**config.mk**
```make
export PLATFORM = ihp-sg13g2
export DESIGN_NAME = slot_monitor
export DESIGN_NICKNAME = d
export VERILOG_FILES = /design/src/rtl/slot_monitor.sv
export SDC_FILE = /design/constraint.sdc
export NUM_CORES = 1
export LEC_CHECK = 0
export BUFFER_PORTS_ARGS = -buffer_cell sg13g2_buf_2
export CAP_MARGIN = 20
export CORE_UTILIZATION = 55
export DETAILED_ROUTE_END_ITERATION = 8
export PLACE_DENSITY = 0.87
export REMOVE_ABC_BUFFERS = 1
export SYNTH_ARGS = -nofsm -noshare
export SYNTH_HDL_FRONTEND = slang
export SYNTH_SLANG_ARGS = --single-unit
```
**constraint.sdc**
```tcl
create_clock -name clk -period 3.8 [get_ports clk]
set_clock_uncertainty 0.2 [all_clocks]
set_input_delay 0.38 -clock clk [delete_from_list [all_inputs] [get_ports clk]]
set_output_delay 0.38 -clock clk [all_outputs]
set_load 0.02 [all_outputs]
```
**src/rtl/slot_monitor.sv**
```systemverilog
// Parking-slot occupancy monitor: per-slot arrival/departure edge detection, stay timing,
// live occupancy count, and a valid/ready event stream with lowest-slot-first arbitration.
module slot_monitor #(
    parameter int NSLOT = 8,
    parameter int DUR_W = 8
) (
    input  logic             clk,
    input  logic             rst,
    input  logic [NSLOT-1:0] de_swt,
    input  logic             tick,
    input  logic             ev_ready,
    output logic             ev_valid,
    output logic [2:0]       ev_slot,
    output logic             ev_arrive,
    output logic [DUR_W-1:0] ev_dur,
    output logic [3:0]       occ_cnt,
    output logic [3:0]       free_cnt,
    output logic             full,
    output logic             ev_drop
);

    localparam logic [DUR_W-1:0] DUR_MAX = {DUR_W{1'b1}};

    logic [NSLOT-1:0] occ;
    logic [NSLOT-1:0] rise;
    logic [NSLOT-1:0] fall;
    logic [NSLOT-1:0] pend_arr;
    logic [NSLOT-1:0] pend_dep;
    logic [NSLOT-1:0] clr_arr;
    logic [NSLOT-1:0] clr_dep;
    logic [DUR_W-1:0] dur  [NSLOT];
    logic [DUR_W-1:0] dlat [NSLOT];

    logic       load;
    logic       sel_found;
    logic [2:0] sel_idx;

    function automatic logic [3:0] popcount(input logic [NSLOT-1:0] v);
        logic [3:0] n;
        n = '0;
        for (int i = 0; i < NSLOT; i++) begin
            n = n + {3'b000, v[i]};
        end
        return n;
    endfunction

    assign rise = de_swt & ~occ;
    assign fall = ~de_swt & occ;
    assign load = !ev_valid || ev_ready;

    // Priority pick: scanning downwards leaves the lowest pending slot selected.
    always_comb begin
        // NOTE: every combinational output gets a default first so no path can infer a latch.
        sel_found = 1'b0;
        sel_idx   = '0;
        for (int i = NSLOT - 1; i >= 0; i--) begin
            if (pend_arr[i] || pend_dep[i]) begin
                sel_found = 1'b1;
                sel_idx   = 3'(i);
            end
        end
    end

    // An arrival is always drained before the same slot's departure.
    always_comb begin
        clr_arr = '0;
        clr_dep = '0;
        if (load && sel_found) begin
            if (pend_arr[sel_idx]) clr_arr[sel_idx] = 1'b1;
            else                   clr_dep[sel_idx] = 1'b1;
        end
    end

    // NOTE: sequential state uses non-blocking assignments only, so every register samples pre-edge values.
    always_ff @(posedge clk or posedge rst) begin
        if (rst) begin
            occ      <= '0;
            occ_cnt  <= '0;
            pend_arr <= '0;
            pend_dep <= '0;
            ev_drop  <= 1'b0;
        end else begin
            occ      <= de_swt;
            occ_cnt  <= popcount(occ);
            // A set landing on a bit being cleared this cycle wins, keeping the event pending.
            pend_arr <= (pend_arr & ~clr_arr) | rise;
            pend_dep <= (pend_dep & ~clr_dep) | fall;
            if (|(rise & pend_arr) || |(fall & pend_dep)) begin
                ev_drop <= 1'b1;
            end
        end
    end

    // NOTE: the per-slot timer arrays are small and must read zero after reset, so they are reset explicitly.
    always_ff @(posedge clk or posedge rst) begin
        if (rst) begin
            for (int i = 0; i < NSLOT; i++) begin
                dur[i]  <= '0;
                dlat[i] <= '0;
            end
        end else begin
            for (int i = 0; i < NSLOT; i++) begin
                if (fall[i]) dlat[i] <= dur[i];
                if (rise[i]) begin
                    dur[i] <= '0;
                end else if (occ[i] && tick && dur[i] != DUR_MAX) begin
                    dur[i] <= dur[i] + 1'b1;
                end
            end
        end
    end

    always_ff @(posedge clk or posedge rst) begin
        if (rst) begin
            ev_valid  <= 1'b0;
            ev_slot   <= '0;
            ev_arrive <= 1'b0;
            ev_dur    <= '0;
        end else if (load) begin
            if (sel_found) begin
                ev_valid  <= 1'b1;
                ev_slot   <= sel_idx;
                ev_arrive <= pend_arr[sel_idx];
                ev_dur    <= pend_arr[sel_idx] ? '0 : dlat[sel_idx];
            end else begin
                ev_valid  <= 1'b0;
            end
        end
    end

    assign free_cnt = 4'(NSLOT) - occ_cnt;
    assign full     = (occ_cnt == 4'(NSLOT));

endmodule

```
; ---- After elaboration in Yosys (flattened, before gate mapping)
; Index checks and enable logic that the tools add are counted.
[word_totals]
register_bits = 170
latch_bits = 0
ram_bits = 0
romBits = 0
in_bits = 12
out_inout_bits = 23
word_cells = 151
memories = 0
[classes]
add_sub_neg = 16
multipliers = 0
n_div = 0
n_lt_le_gt_ge = 3
n_eq_ne = 9
shifts = 0
mux = 45
n_bitwise = 13
reduce_logical = 40
[op_table]
columns = operator, n
row1 = $mux W8, 23
row2 = $add A8 B1 Y8 const B, 8
row3 = $ne A8 B8 Y1 const B, 8
row4 = $and A8 B8 Y8, 6
row5 = $not A8 Y8, 4
row6 = $bmux W8 S3, 1
row7 = $mux W3, 8
row8 = $logic_and A1 B1 Y1, 18
row9 = $add A4 B1 Y4, 4
row10 = $or A8 B8 Y8, 2
row11 = $reduce_bool A2 Y1, 8
row12 = $reduce_or A8 Y1, 2
row13 = $mux W1, 11
row14 = $logic_or A1 B1 Y1, 10
row15 = $add A3 B1 Y4, 1
row16 = $eq A4 B4 Y1 const B, 1
row17 = $ge A4 B4 Y1 const B, 1
row18 = $lt A3 B4 Y1 const B, 1
row19 = $not A3 Y4, 1
row20 = $sub A4 B4 Y4 const A, 1
row21 = $add A2 B1 Y3, 1
row22 = $bmux W1 S3, 1
row23 = $demux W1 S3, 1
row24 = $ge A3 B1 Y1 const B, 1
row25 = 3 further kinds, 3

; ---- Logic depth before layout (Yosys ltp)
; Gate-level depths: netlist of the first run.
[depth]
word_depth = 18
mapped_depth = 11
mapped_depth_nobuf = 6

; ---- Worst setup path after synthesis of the first run
; Ideal clock, no wire load.
[synth_timing]
path_kind = register -> register
from = register pend_arr[0]
to = register pend_arr[3]
setup_ns = 0.119
arrival_ns = 1.221
required_ns = 3.481
setup_slack_ns = 2.260
stages_incl_launch_ff = 11
n_path_buf = 4
synth_period_minus_slack_ns = 1.540
path_cell_list = dfrbpq_1 -> buf_8 -> nor4_2 -> buf_8 -> nand2_2 -> nor4_2 -> buf_8 -> a221oi_1 -> buf_4 -> or3_1 -> a21o_1
[synth_via]
elab_chain_cells = 11
elab_cells_between_ends = 16
cone_classes = order compare (2) / mux (8) / bitwise (3) / reduce/logical (3)
[synth_lines]
columns = element, line_no
row1 = from (decl), 27  ; logic [NSLOT-1:0] pend_arr;
row2 = from (signal assigned), 86  ; pend_arr <= (pend_arr & ~clr_arr) | rise;
row3 = $logic_or A1 B1 Y1, 57  ; if (pend_arr[i] || pend_dep[i]) begin
row4 = $mux W3, 57
row5 = $lt A3 B4 Y1 (implied by the code) or $ge A3 B1 Y1 (tied branches), 69  ; if (pend_arr[sel_idx]) clr_arr[sel_idx] = 1'b1;
row6 = $logic_and A1 B1 Y1 (implied by the code), 69
row7 = $mux W1 (implied by the code), 69
row8 = $demux W1 S3, 69
row9 = $mux W8, 69
row10 = $mux W8 (*), 68  ; if (load && sel_found) begin
row11 = $not A8 Y8 (*), 86
row12 = $and A8 B8 Y8 (*), 86
row13 = $or A8 B8 Y8 (*), 86
; Every way passes the cells marked *; elsewhere a longest branch is shown, timed or not. The select of a mux whose other input is x is not followed.
; A chain may end at the register's enable or synchronous reset.

; ---- Worst setup path in the final report of the first run
[layout_timing]
from = register pend_arr[1]
to = register pend_arr[3]
[layout_via]
elab_chain_cells = 12
elab_cells_between_ends = 18
cone_classes = order compare (2) / mux (10) / bitwise (3) / reduce/logical (3)
[layout_lines]
columns = element, line_no
row1 = $logic_or A1 B1 Y1, 57
row2 = $mux W3 (2 in series), 57
row3 = $lt A3 B4 Y1 (implied by the code) or $ge A3 B1 Y1 (tied branches), 69
row4 = $logic_and A1 B1 Y1 (implied by the code), 69
row5 = $mux W1 (implied by the code), 69
row6 = $demux W1 S3, 69
row7 = $mux W8, 69
row8 = $mux W8 (*), 68
row9 = $not A8 Y8 (*), 86
row10 = $and A8 B8 Y8 (*), 86
row11 = $or A8 B8 Y8 (*), 86
; Marks and branches as above.

==> flow_summary.toml, run 1 <==
[timing]
fin_crit_ns = 1.97
worst_margin_pin_slew_ns = 0.438
fanout_violations = 1
report.final.hold_viol_count = 0
setup_repair_after_global_routing_missed_its_margin = "false"
report.final.slew_viol_count = 0
clock.fmax_mhz = 508
layout_worst_path_cycle_share_pct = 51.8
finalSetupTns_ns = 0
setup_viol_count_final = 0
maxSlewHeadroom_pct = 82.5

[placement]
dp_hpwl_um = 19500
dpl.cell_count = 862
routabilityCongestion = 0.485
portBuffers = 34

[final_layout]
number_of_standard_cells_in_the_layout_taps_in_and_fillers_out = 929
num-fill-cells = 1229
n_antenna_cell = 0
post_route_cells_drive_above_1_share_pct = 9.80
postLayoutCoreUtil_pct = 63.4
area_delta_synth_final_pct = 12.2
layout_commonest_cell = "sg13g2_dfrbpq_1"
mostFrequentLayoutCells = "sg13g2_dfrbpq_1 (170), sg13g2_nor2_1 (84), sg13g2_buf_1 (66)"
num-nets-final = 933

[floorplan]
die_y_um = 201
top_level_ports = 35
initial_core_util_pct = 56.5
placementRows = 43
die_width_um = 201
core_region_area_um2 = 26900
well_tap_count = 0
design.die.area_um2 = 40500

[synth]
mapped_cell_area_um2 = 15200
seq_area_frac_synth_pct = 54.8
synth_cell_types = 34
post_synth_inst_count = 819
yosys_register_bits = 170
synth-warning-count = 1
postSynth.topFlopCell = "sg13g2_dfrbpq_1"
avgSynthCellArea_um2 = 18.6

[detailed_routing]
via_per_inst = 6.80
drt.antenna.violating_nets = 0
wl_um = 26900
drt-wirelength-per-cell_um = 28.9
drc_errors = 0
drt-pass1-iter-count = 4
drt_iter0_markers = 469
via_count = 6316

[power]
power_density_nw_per_um2 = 282
power.share.clock_pct = 38.4
switching_share_pct = 17.6
vdd_ir_drop_max_mv = 3.44
switchingPower_uw = 846
seq_power_share_pct = 55.1
internal_power_mw = 3.96
combinational_group_share_of_total_power_pct = 6.5
power.leakage_nw = 741

[status]
failed_checks = "max-fanout violations"
run_status = "finished with violations"

[clock_network]
post_cts_resize_count = 0
cts.root.buffer_cell = "sg13g2_buf_8"
clkTransAtPathRegs_ns = 0.03
cts_post_setup_buffers_inserted = 0
cts_buffers = 49
tritoncts = "done"
cts.sinks = 170
htree_num_levels = 5
cts-root-to-sink-buffers = 3
insertion_delay_ns = 0.37

[critical_path]
r2r_setup_slack_ns = 1.83
timing.critical_path.max_delay_family = "simple AND/OR/NAND/NOR gates"
crit-reg2reg-capture = "pend_arr[3]$_DFF_PP0_"
worst-path-stages = 8
crit_path_max_incr_delay_ns = 0.26
path_cells = "nor4_2, buf_1, nand2_2, nor4_2, a221oi_1, buf_1, or3_1, a21o_1"
r2r_cells = 8
worst-endpoint-arrival_ns = 2.02
critPathRequiredTime_ns = 3.85
start_kind = "flip-flop"
critical_path.max_fanout = 8
crit_buf_inv = 2
worstSetupPathType = "reg2reg"
critical_path.slowest_cell = "sg13g2_a221oi_1"
timing.rr.start = "pend_arr[1]$_DFF_PP0_"
critPathCaptureType = "flip-flop"

[global_route]
grt_pass1_wl_um = 41300
antenna_violations_before_repair = 0
globalRouteOverflowTotal = 0
largest_net_degree_at_the_start_of_global_routing = 17
global_router_s_overall_resource_usage_pct = 8.92
via_count_of_the_first_global_routing_pass = 6156

[min_path]
hold_crit_endpoint = "dlat[12]$_DFFE_PP0P_"
min_path_type = "reg2reg"
min-delay-start = "dlat[12]$_DFFE_PP0P_"
min_delay_path_depth = 2

[flow_run]
max_cap_viol_count = 0
[synth_stat cells, types with 25 or more instances]
cell | count | area (um^2)
sg13g2_mux2_1 | 53 | 962
sg13g2_xor2_1 | 37 | 537
sg13g2_a21oi_1 | 44 | 399
sg13g2_buf_1 | 34 | 247
sg13g2_o21ai_1 | 35 | 318
sg13g2_nor2_1 | 84 | 610
sg13g2_nand2_1 | 64 | 464
sg13g2_dfrbpq_1 | 170 | 8330
sg13g2_nand3_1 | 44 | 399
sg13g2_xnor2_1 | 25 | 363
[per-layer routing]
layer / wire, um / vias up / track usage [%] / share of wire (%)
Metal1: - / 3171 / - / -
Metal4: 1480 / 12 / 0.430 / 5.5
Metal5: 159 / - / 0.159 / 0.59
Metal3: 11300 / 257 / 13.4 / 42
Metal2: 13900 / 2876 / 22.7 / 52
[worst reg2reg max path: cells and delay by family, from the launching register on]
kind / cells / stage delay, ns
DFF: 1 / 0.22
and+or+nand+nor: 4 / 0.65
AOI/OAI and AO/OA: 2 / 0.37
buffers and inverters: 2 / 0.40
[timing repair]
action / CTS / global route
endpoints found under the setup margin: 0 / 0
hold buffers: 8 / 0
endpoints found under the hold margin: 8 / 0
[state kept, by name, summed over array words and instances, names as in the netlist]
| register | flops |
|---|---|
| ev_drop | 1 |
| pend_dep | 8 |
| occ | 8 |
| dlat | 64 |
| ev_arrive | 1 |
| ev_slot | 3 |
| dur | 64 |
| pend_arr | 8 |
| ev_valid | 1 |
| ev_dur | 8 |
| occ_cnt | 4 |
[final cells by class]
| type | count | area, um^2 | area share [%] |
|---|---|---|---|
| clock inverters | 10 | 54.4 | 0.319 |
| clock buffers | 49 | 1500 | 8.82 |
| inverters | 22 | 120 | 0.702 |
| multi-input cells | 570 | 6130 | 35.9 |
| repair buffers | 108 | 918 | 5.38 |
| flip-flops and latches | 170 | 8330 | 48.8 |
[power by group through the flow]
stage	Sequential, mW	Combinational [mW]	Clock (mW)
after floorplan	2.67	0.192	0
after global placement	2.67	0.294	0
after detailed placement	2.67	0.302	0
after CTS	2.65	0.312	1.85
after global routing	2.66	0.340	1.93
final	2.65	0.313	1.85
[cell families after synthesis]
logic type	count (synthesis)	synth area share [%]
XOR/XNOR	62	5.92
AND/OR/NAND/NOR	326	19.3
buffers and inverters	79	4.92
AO/OA/AOI/OAI	129	8.78
multiplexers	53	6.32
flip-flops	170	54.8
[worst max-delay path by stage]
stage | start | endpoint | slack (ns)
final | pend_arr[1]$_DFF_PP0_ | pend_arr[3]$_DFF_PP0_ | 1.83
after floorplan | rst | dlat[0]$_DFFE_PP0P_ | 0.12
after global routing | pend_arr[1]$_DFF_PP0_ | pend_arr[3]$_DFF_PP0_ | 1.73
after CTS | pend_arr[1]$_DFF_PP0_ | pend_arr[3]$_DFF_PP0_ | 1.89
after global placement | rst | dur[2]$_DFFE_PP0P_ | 2.01
after detailed placement | pend_arr[3]$_DFF_PP0_ | ev_dur[6]$_DFFE_PP0P_ | 1.90
[per-stage QoR]
step | hold WS (ns) | area, um^2 | power, mW | worst slack [ns]
floorplan | 0.0616 | 14600 | 2.87 | 0.122
global route | 0.0823 | 17100 | 4.93 | 1.73
global placement | 0.0744 | 15400 | 2.96 | 2.01
finish | 0.0900 | 17100 | 4.81 | 1.83
CTS | 0.0804 | 17100 | 4.81 | 1.89
detailed placement | 0.0805 | 15400 | 2.97 | 1.90
Note: power is estimated with default switching activity, not from simulation.
==> inputs of run 2 (changes only) <==
==> constraint.sdc (replaced) <==
create_clock -name clk -period 1.8 [get_ports clk]
set_clock_uncertainty 0.2 [all_clocks]
set_input_delay 0.18 -clock clk [delete_from_list [all_inputs] [get_ports clk]]
set_output_delay 0.18 -clock clk [all_outputs]
set_load 0.02 [all_outputs]
==> flow_summary.toml, run 2 (same netlist as run 1, synthesis figures left out) <==
[clock_network]
cts-root-to-sink-buffers = 3
clkTransAtPathRegs_ns = 0.03
post_cts_resize_count = 0
cts_buffers = 49
tritoncts = "done"
cts.root.buffer_cell = "sg13g2_buf_8"
cts_post_setup_buffers_inserted = 0
cts.sinks = 170
insertion_delay_ns = 0.37
htree_num_levels = 5
cts_hold_buffers = 10

[detailed_routing]
drc_errors = 0
via_per_inst = 6.67
via_count = 6338
wl_um = 27400
drt.antenna.violating_nets = 0
metal4RoutedLength_um = 1640
drt_iter0_markers = 501
metal2Wirelength_um = 14200
drt-pass1-iter-count = 5
top_layer = "Metal5"
routed-wl-metal3_um = 11400
drt-wirelength-per-cell_um = 28.8

[timing]
report.final.slew_viol_count = 0
clock.fmax_mhz = 581
report.final.hold_viol_count = 0
worst_margin_pin_slew_ns = 0.330
setup_repair_after_global_routing_missed_its_margin = "false"
setup_viol_count_final = 0
fanout_violations = 1
maxSlewHeadroom_pct = 86.9
finalSetupTns_ns = 0
layout_worst_path_cycle_share_pct = 95.7
fin_crit_ns = 1.72

[floorplan]
well_tap_count = 0
core_region_area_um2 = 26900
die_width_um = 201
die_y_um = 201
top_level_ports = 35
placementRows = 43
design.die.area_um2 = 40500
initial_core_util_pct = 56.5

[critical_path]
critPathCaptureType = "flip-flop"
critPathRequiredTime_ns = 1.85
path_cells = "buf_1, or4_1, nor2_1, and4_1, buf_1, a221oi_1, and4_1, a22oi_1"
crit_buf_inv = 2
critical_path.slowest_cell = "sg13g2_and4_1"
start_kind = "flip-flop"
crit_path_max_incr_delay_ns = 0.24
worstSetupPathType = "reg2reg"
timing.critical_path.max_delay_family = "simple AND/OR/NAND/NOR gates"
critical_path.max_fanout = 8
worst-endpoint-arrival_ns = 1.77

[global_route]
via_count_of_the_first_global_routing_pass = 6177
largest_net_degree_at_the_start_of_global_routing = 17
grt_pass1_wl_um = 42500
antenna_violations_before_repair = 0
global_router_s_overall_resource_usage_pct = 9.19
globalRouteOverflowTotal = 0

[flow_run]
max_cap_viol_count = 0

[final_layout]
final_instance_area_um2 = 17300
number_of_standard_cells_in_the_layout_taps_in_and_fillers_out = 950
num-fill-cells = 1251
num-nets-final = 954
mostFrequentLayoutCells = "sg13g2_dfrbpq_1 (170), sg13g2_nor2_1 (84), sg13g2_buf_1 (78)"
postLayoutCoreUtil_pct = 64.2
post_route_cells_drive_above_1_share_pct = 10.3
n_antenna_cell = 0
top_regs = "dlat (64), dur (64)"
layout_commonest_cell = "sg13g2_dfrbpq_1"
area_delta_synth_final_pct = 13.7

[status]
failed_checks = "max-fanout violations"
run_status = "finished with violations"

[power]
power_density_nw_per_um2 = 588
power.leakage_nw = 723
vdd_ir_drop_max_mv = 4.71
finalPower_mw = 10.2

[placement]
routabilityCongestion = 0.502
dpl_cell_area_um2 = 15600
dpl.cell_count = 881
dp_hpwl_um = 19500
portBuffers = 34

[min_path]
min_path_type = "reg2reg"
run 2: cell count changes in the layout (fill, tap and decap cells not counted):
cell / before / now
sg13g2_buf_1: 66 / 78
sg13g2_buf_2: 34 / 38
sg13g2_buf_8: 33 / 36
sg13g2_dlygate4sd3_1: 8 / 10
run 2: where the power goes:
part	internal [mW]	switching (mW)	total, mW
clock network	2.65	1.23	3.88
registers	5.42	0.177	5.60
logic	0.308	0.372	0.680
run 2: metal layers:
layer	GRT usage, %	vias up
Metal1	-	3221
Metal2	23.8	2821
Metal3	13.7	276
Metal4	0.353	20
Metal5	0	-
run 2: tightest hold or removal path, cell delays in order (launching register included):
cell and delay [ns]:
sg13g2_dfrbpq_1 0.17, sg13g2_a21oi_1 0.04, sg13g2_nor2_1 0.03
run 2: worst paths after layout:
kind	slack [ns]	start	end	cells after the start
max in group asynchronous	0.82	rst	dlat[37]$_DFFE_PP0P_	4
worst min-delay path	0.08	dur[15]$_DFFE_PP0P_	dur[15]$_DFFE_PP0P_	2
worst max register to register	0.08	pend_arr[0]$_DFF_PP0_	ev_dur[6]$_DFFE_PP0P_	8
worst min register to register	0.08	dur[15]$_DFFE_PP0P_	dur[15]$_DFFE_PP0P_	2
worst max-delay path	0.08	pend_arr[0]$_DFF_PP0_	ev_dur[6]$_DFFE_PP0P_	8
min in group asynchronous	0.18	rst	ev_dur[1]$_DFFE_PP0P_	3
run 2: cell type report:
class | instances | area [um^2] | share of cell area (%)
Clock buffer | 49 | 1500 | 8.70
Timing Repair Buffer | 129 | 1140 | 6.62
Multi-Input combinational cell | 570 | 6130 | 35.5
Sequential cell | 170 | 8330 | 48.2
Inverter | 22 | 120 | 0.693
Clock inverter | 10 | 54.4 | 0.315
run 2: through the flow:
stage	hold slack [ns]	worst slack, ns
after floorplan	0.0122	-1.68
after CTS	0.0592	0.138
final	0.0799	0.0780
after detailed placement	0.0733	0.173
after global routing	0.0594	0.0111
after global placement	0.0705	0.222
==> inputs of run 3 (changes only) <==
--- a/config.mk
+++ b/config.mk
@@ -5,6 +5,7 @@
 export SDC_FILE = /design/constraint.sdc
 export NUM_CORES = 1
 export LEC_CHECK = 0
+export ABC_AREA = 1
 export BUFFER_PORTS_ARGS = -buffer_cell sg13g2_buf_2
 export CAP_MARGIN = 20
 export CORE_UTILIZATION = 55
==> flow_summary.toml, run 3 <==
[detailed_routing]
metal4RoutedLength_um = 2000
drt-wirelength-per-cell_um = 25.5
drt.antenna.violating_nets = 0
routed-wl-metal3_um = 11700
via_count = 6977
metal2Wirelength_um = 14300
via_per_inst = 6.34
drc_errors = 0
drt-pass1-iter-count = 7
drt_iter0_markers = 483
wl_um = 28000

[clock_network]
cts.sinks = 170
clkTransAtPathRegs_ns = 0.03
htree_num_levels = 5
cts.root.buffer_cell = "sg13g2_buf_8"
cts-root-to-sink-buffers = 3
insertion_delay_ns = 0.38
cts_buffers = 49
tritoncts = "done"

[floorplan]
die_y_um = 198
core_region_area_um2 = 25800
placementRows = 42
well_tap_count = 0
design.die.area_um2 = 39100
top_level_ports = 35
die_width_um = 198
initial_core_util_pct = 56.5

[timing]
layout_worst_path_cycle_share_pct = 94.5
finalSetupTns_ns = 0
clock.fmax_mhz = 588
report.final.slew_viol_count = 0
setup_viol_count_final = 0
maxSlewHeadroom_pct = 84.6
fanout_violations = 1
report.final.hold_viol_count = 0
worst_margin_pin_slew_ns = 0.385
fin_crit_ns = 1.70

[final_layout]
final_instance_area_um2 = 17100
top_regs = "dlat (64), dur (64)"
num-fill-cells = 1146
multi_input_gate_area_in_the_final_layout_um2 = 5340
post_route_cells_drive_above_1_share_pct = 13.0
number_of_standard_cells_in_the_layout_taps_in_and_fillers_out = 1100
layout_commonest_cell = "sg13g2_dfrbpq_1"
n_antenna_cell = 0
area_delta_synth_final_pct = 17.7
mostFrequentLayoutCells = "sg13g2_dfrbpq_1 (170), sg13g2_nand2_1 (141), sg13g2_inv_1 (138)"
seq_area_um2 = 8330
num-nets-final = 1104

[critical_path]
timing.rr.start = "pend_arr[7]$_DFF_PP0_"
start_kind = "flip-flop"
r2r_setup_slack_ns = 0.1
worstSetupPathType = "reg2reg"
critPathMostFrequentCell = "sg13g2_nand2_1"
timing.critical_path.max_delay_family = "simple AND/OR/NAND/NOR gates"
crit_buf_inv = 2
critical_path.slowest_cell = "sg13g2_dfrbpq_1"
crit_path_max_incr_delay_ns = 0.21
path_cells = "nor2_1, o21ai_1, nand2_1, nand2_1, nand2_2, nand2_2, nand2_2, buf_2, nor2b_1, buf_1, a22oi_1, and2_1, nand2_1, nand2_1, nand2_1"
critical_path.max_fanout = 6
crit-reg2reg-capture = "ev_dur[6]$_DFFE_PP0P_"
critPathCaptureType = "flip-flop"
critPathRequiredTime_ns = 1.85
r2r_cells = 15
worst-endpoint-arrival_ns = 1.75

[global_route]
grt_pass1_wl_um = 43400
largest_net_degree_at_the_start_of_global_routing = 17
globalRouteOverflowTotal = 0
global_router_s_overall_resource_usage_pct = 9.54
antenna_violations_before_repair = 0
via_count_of_the_first_global_routing_pass = 6804

[synth]
mapped_cell_area_um2 = 14600
synth_comb_area_leader = "simple AND/OR/NAND/NOR gates"
post_synth_inst_count = 934
synth-warning-count = 1
yosysTopAreaCell = "sg13g2_dfrbpq_1"
synth_cell_types = 30
synth_most_common_cell = "sg13g2_dfrbpq_1"
ys_top_cells_by_count = "sg13g2_dfrbpq_1 (170), sg13g2_nand2_1 (146), sg13g2_nor2_1 (135), sg13g2_inv_1 (128), sg13g2_a21oi_1 (76)"
seq_area_frac_synth_pct = 57.2
avgSynthCellArea_um2 = 15.6
yosys_register_bits = 170
post_synth_and_or_nand_nor_area_fraction_pct = 24.4
synth.area.top_cells = "sg13g2_dfrbpq_1 (57%), sg13g2_nand2_1 (7.3%), sg13g2_nor2_1 (6.7%)"
xor_xnor_cell_area_share_of_the_yosys_netlist_pct = 0.698
mux_cell_area_share_after_synthesis_pct = 0.997
postSynth.topFlopCell = "sg13g2_dfrbpq_1"
netlist.area_leader.share_pct = 57.2
synthesized_area_fraction_occupied_by_ao_oa_aoi_and_oai_cells_pct = 10.2

[power]
vdd_ir_drop_max_mv = 7.81
finalPower_mw = 10.3
power_density_nw_per_um2 = 602
power.leakage_nw = 667

[status]
run_status = "finished with violations"
failed_checks = "max-fanout violations"

[flow_run]
max_cap_viol_count = 0

[placement]
dp_hpwl_um = 20100
dpl.cell_count = 1022
dpl_cell_area_um2 = 15300
portBuffers = 34
routabilityCongestion = 0.468

[min_path]
min-delay-start = "ev_slot[0]$_DFFE_PP0P_"
hold_crit_endpoint = "ev_slot[0]$_DFFE_PP0P_"
min_delay_path_depth = 2
min_path_type = "reg2reg"
==> run 3: changes by cell type after synthesis, moves of 14 or more <==
cell and delta:
sg13g2_a21oi_1 +32, sg13g2_and4_1 -14, sg13g2_buf_1 -19, sg13g2_inv_1 +106, sg13g2_mux2_1 -45, sg13g2_nand2_1 +82, sg13g2_nand2_2 +14, sg13g2_nor2_1 +51
sg13g2_nor3_1 +37, sg13g2_o21ai_1 +19, sg13g2_xnor2_1 -20, sg13g2_xor2_1 -35
==> run 3: power by group <==
part	total (mW)	internal, mW	switching [mW]
Clock	3.91	2.65	1.26
Combinational	0.801	0.295	0.506
Sequential	5.59	5.44	0.146
==> run 3: worst register-to-register path: stages (launching register included) <==
cell             delay (ns)
sg13g2_dfrbpq_1        0.21
sg13g2_nor2_1          0.07
sg13g2_o21ai_1         0.10
sg13g2_nand2_1         0.06
sg13g2_nand2_1         0.05
sg13g2_nand2_2         0.05
sg13g2_nand2_2         0.06
sg13g2_nand2_2         0.10
sg13g2_buf_2           0.12
sg13g2_nor2b_1         0.08
sg13g2_buf_1           0.14
sg13g2_a22oi_1         0.08
sg13g2_and2_1          0.11
sg13g2_nand2_1         0.04
sg13g2_nand2_1         0.06
sg13g2_nand2_1         0.04
==> run 3: cells by family after synthesis <==
logic type	after synthesis
mux	8
compound gates	157
flops	170
buf+inv	155
simple gates	437
xor+xnor	7
==> run 3: timing repair <==
| action | in CTS | in global routing |
|---|---|---|
| setup buffers | 0 | 9 |
| endpoints found under the setup margin | 0 | 23 |
| hold buffers | 10 | 0 |
| hold endpoints to repair | 47 | 0 |
| resized for setup | 0 | 17 |
==> run 3: worst max-delay path by stage <==
stage	startpoint	end	slack (ns)	cells past startpoint
6_report	pend_arr[7]$_DFF_PP0_	ev_dur[6]$_DFFE_PP0P_	0.1	15
4_1_cts	occ[0]$_DFF_PP0_	occ_cnt[2]$_DFF_PP0_	0.08	12
2_1_floorplan	rst	dlat[0]$_DFFE_PP0P_	-1.68	1
5_1_grt	pend_arr[7]$_DFF_PP0_	ev_dur[7]$_DFFE_PP0P_	-0.01	15
3_3_place_gp	pend_arr[2]$_DFF_PP0_	pend_arr[2]$_DFF_PP0_	0.13	11
3_5_place_dp	pend_arr[2]$_DFF_PP0_	pend_arr[4]$_DFF_PP0_	0.09	13
==> run 3: through the flow <==
| step | setup WS (ns) | util (%) | hold slack, ns |
|---|---|---|---|
| finish | 0.0990 | 66.5 | 0.0866 |
| global route | -0.0140 | 66.5 | 0.0711 |
| CTS | 0.0764 | 66.0 | 0.0667 |
| detailed placement | 0.0871 | 59.3 | 0.0807 |
| global placement | 0.131 | 59.2 | 0.0769 |
| floorplan | -1.68 | - | 0.0122 |
==> run 3: layout make-up <==
type                       count  share of cell area (%)
inverter                     135                    4.36
multi-input combinational    609                    31.2
timing repair buffer         127                    6.75
sequential                   170                    48.6
clock inverter                10                   0.318
clock buffer                  49                    8.78
==> run 3: per-layer routing <==
layer,track usage (%),up-vias,part of all wire [%]
Metal1,-,3482,-
Metal2,24.1,3204,51
Metal4,0.896,9,7.1
Metal3,14.3,282,42
Metal5,0,-,0.23
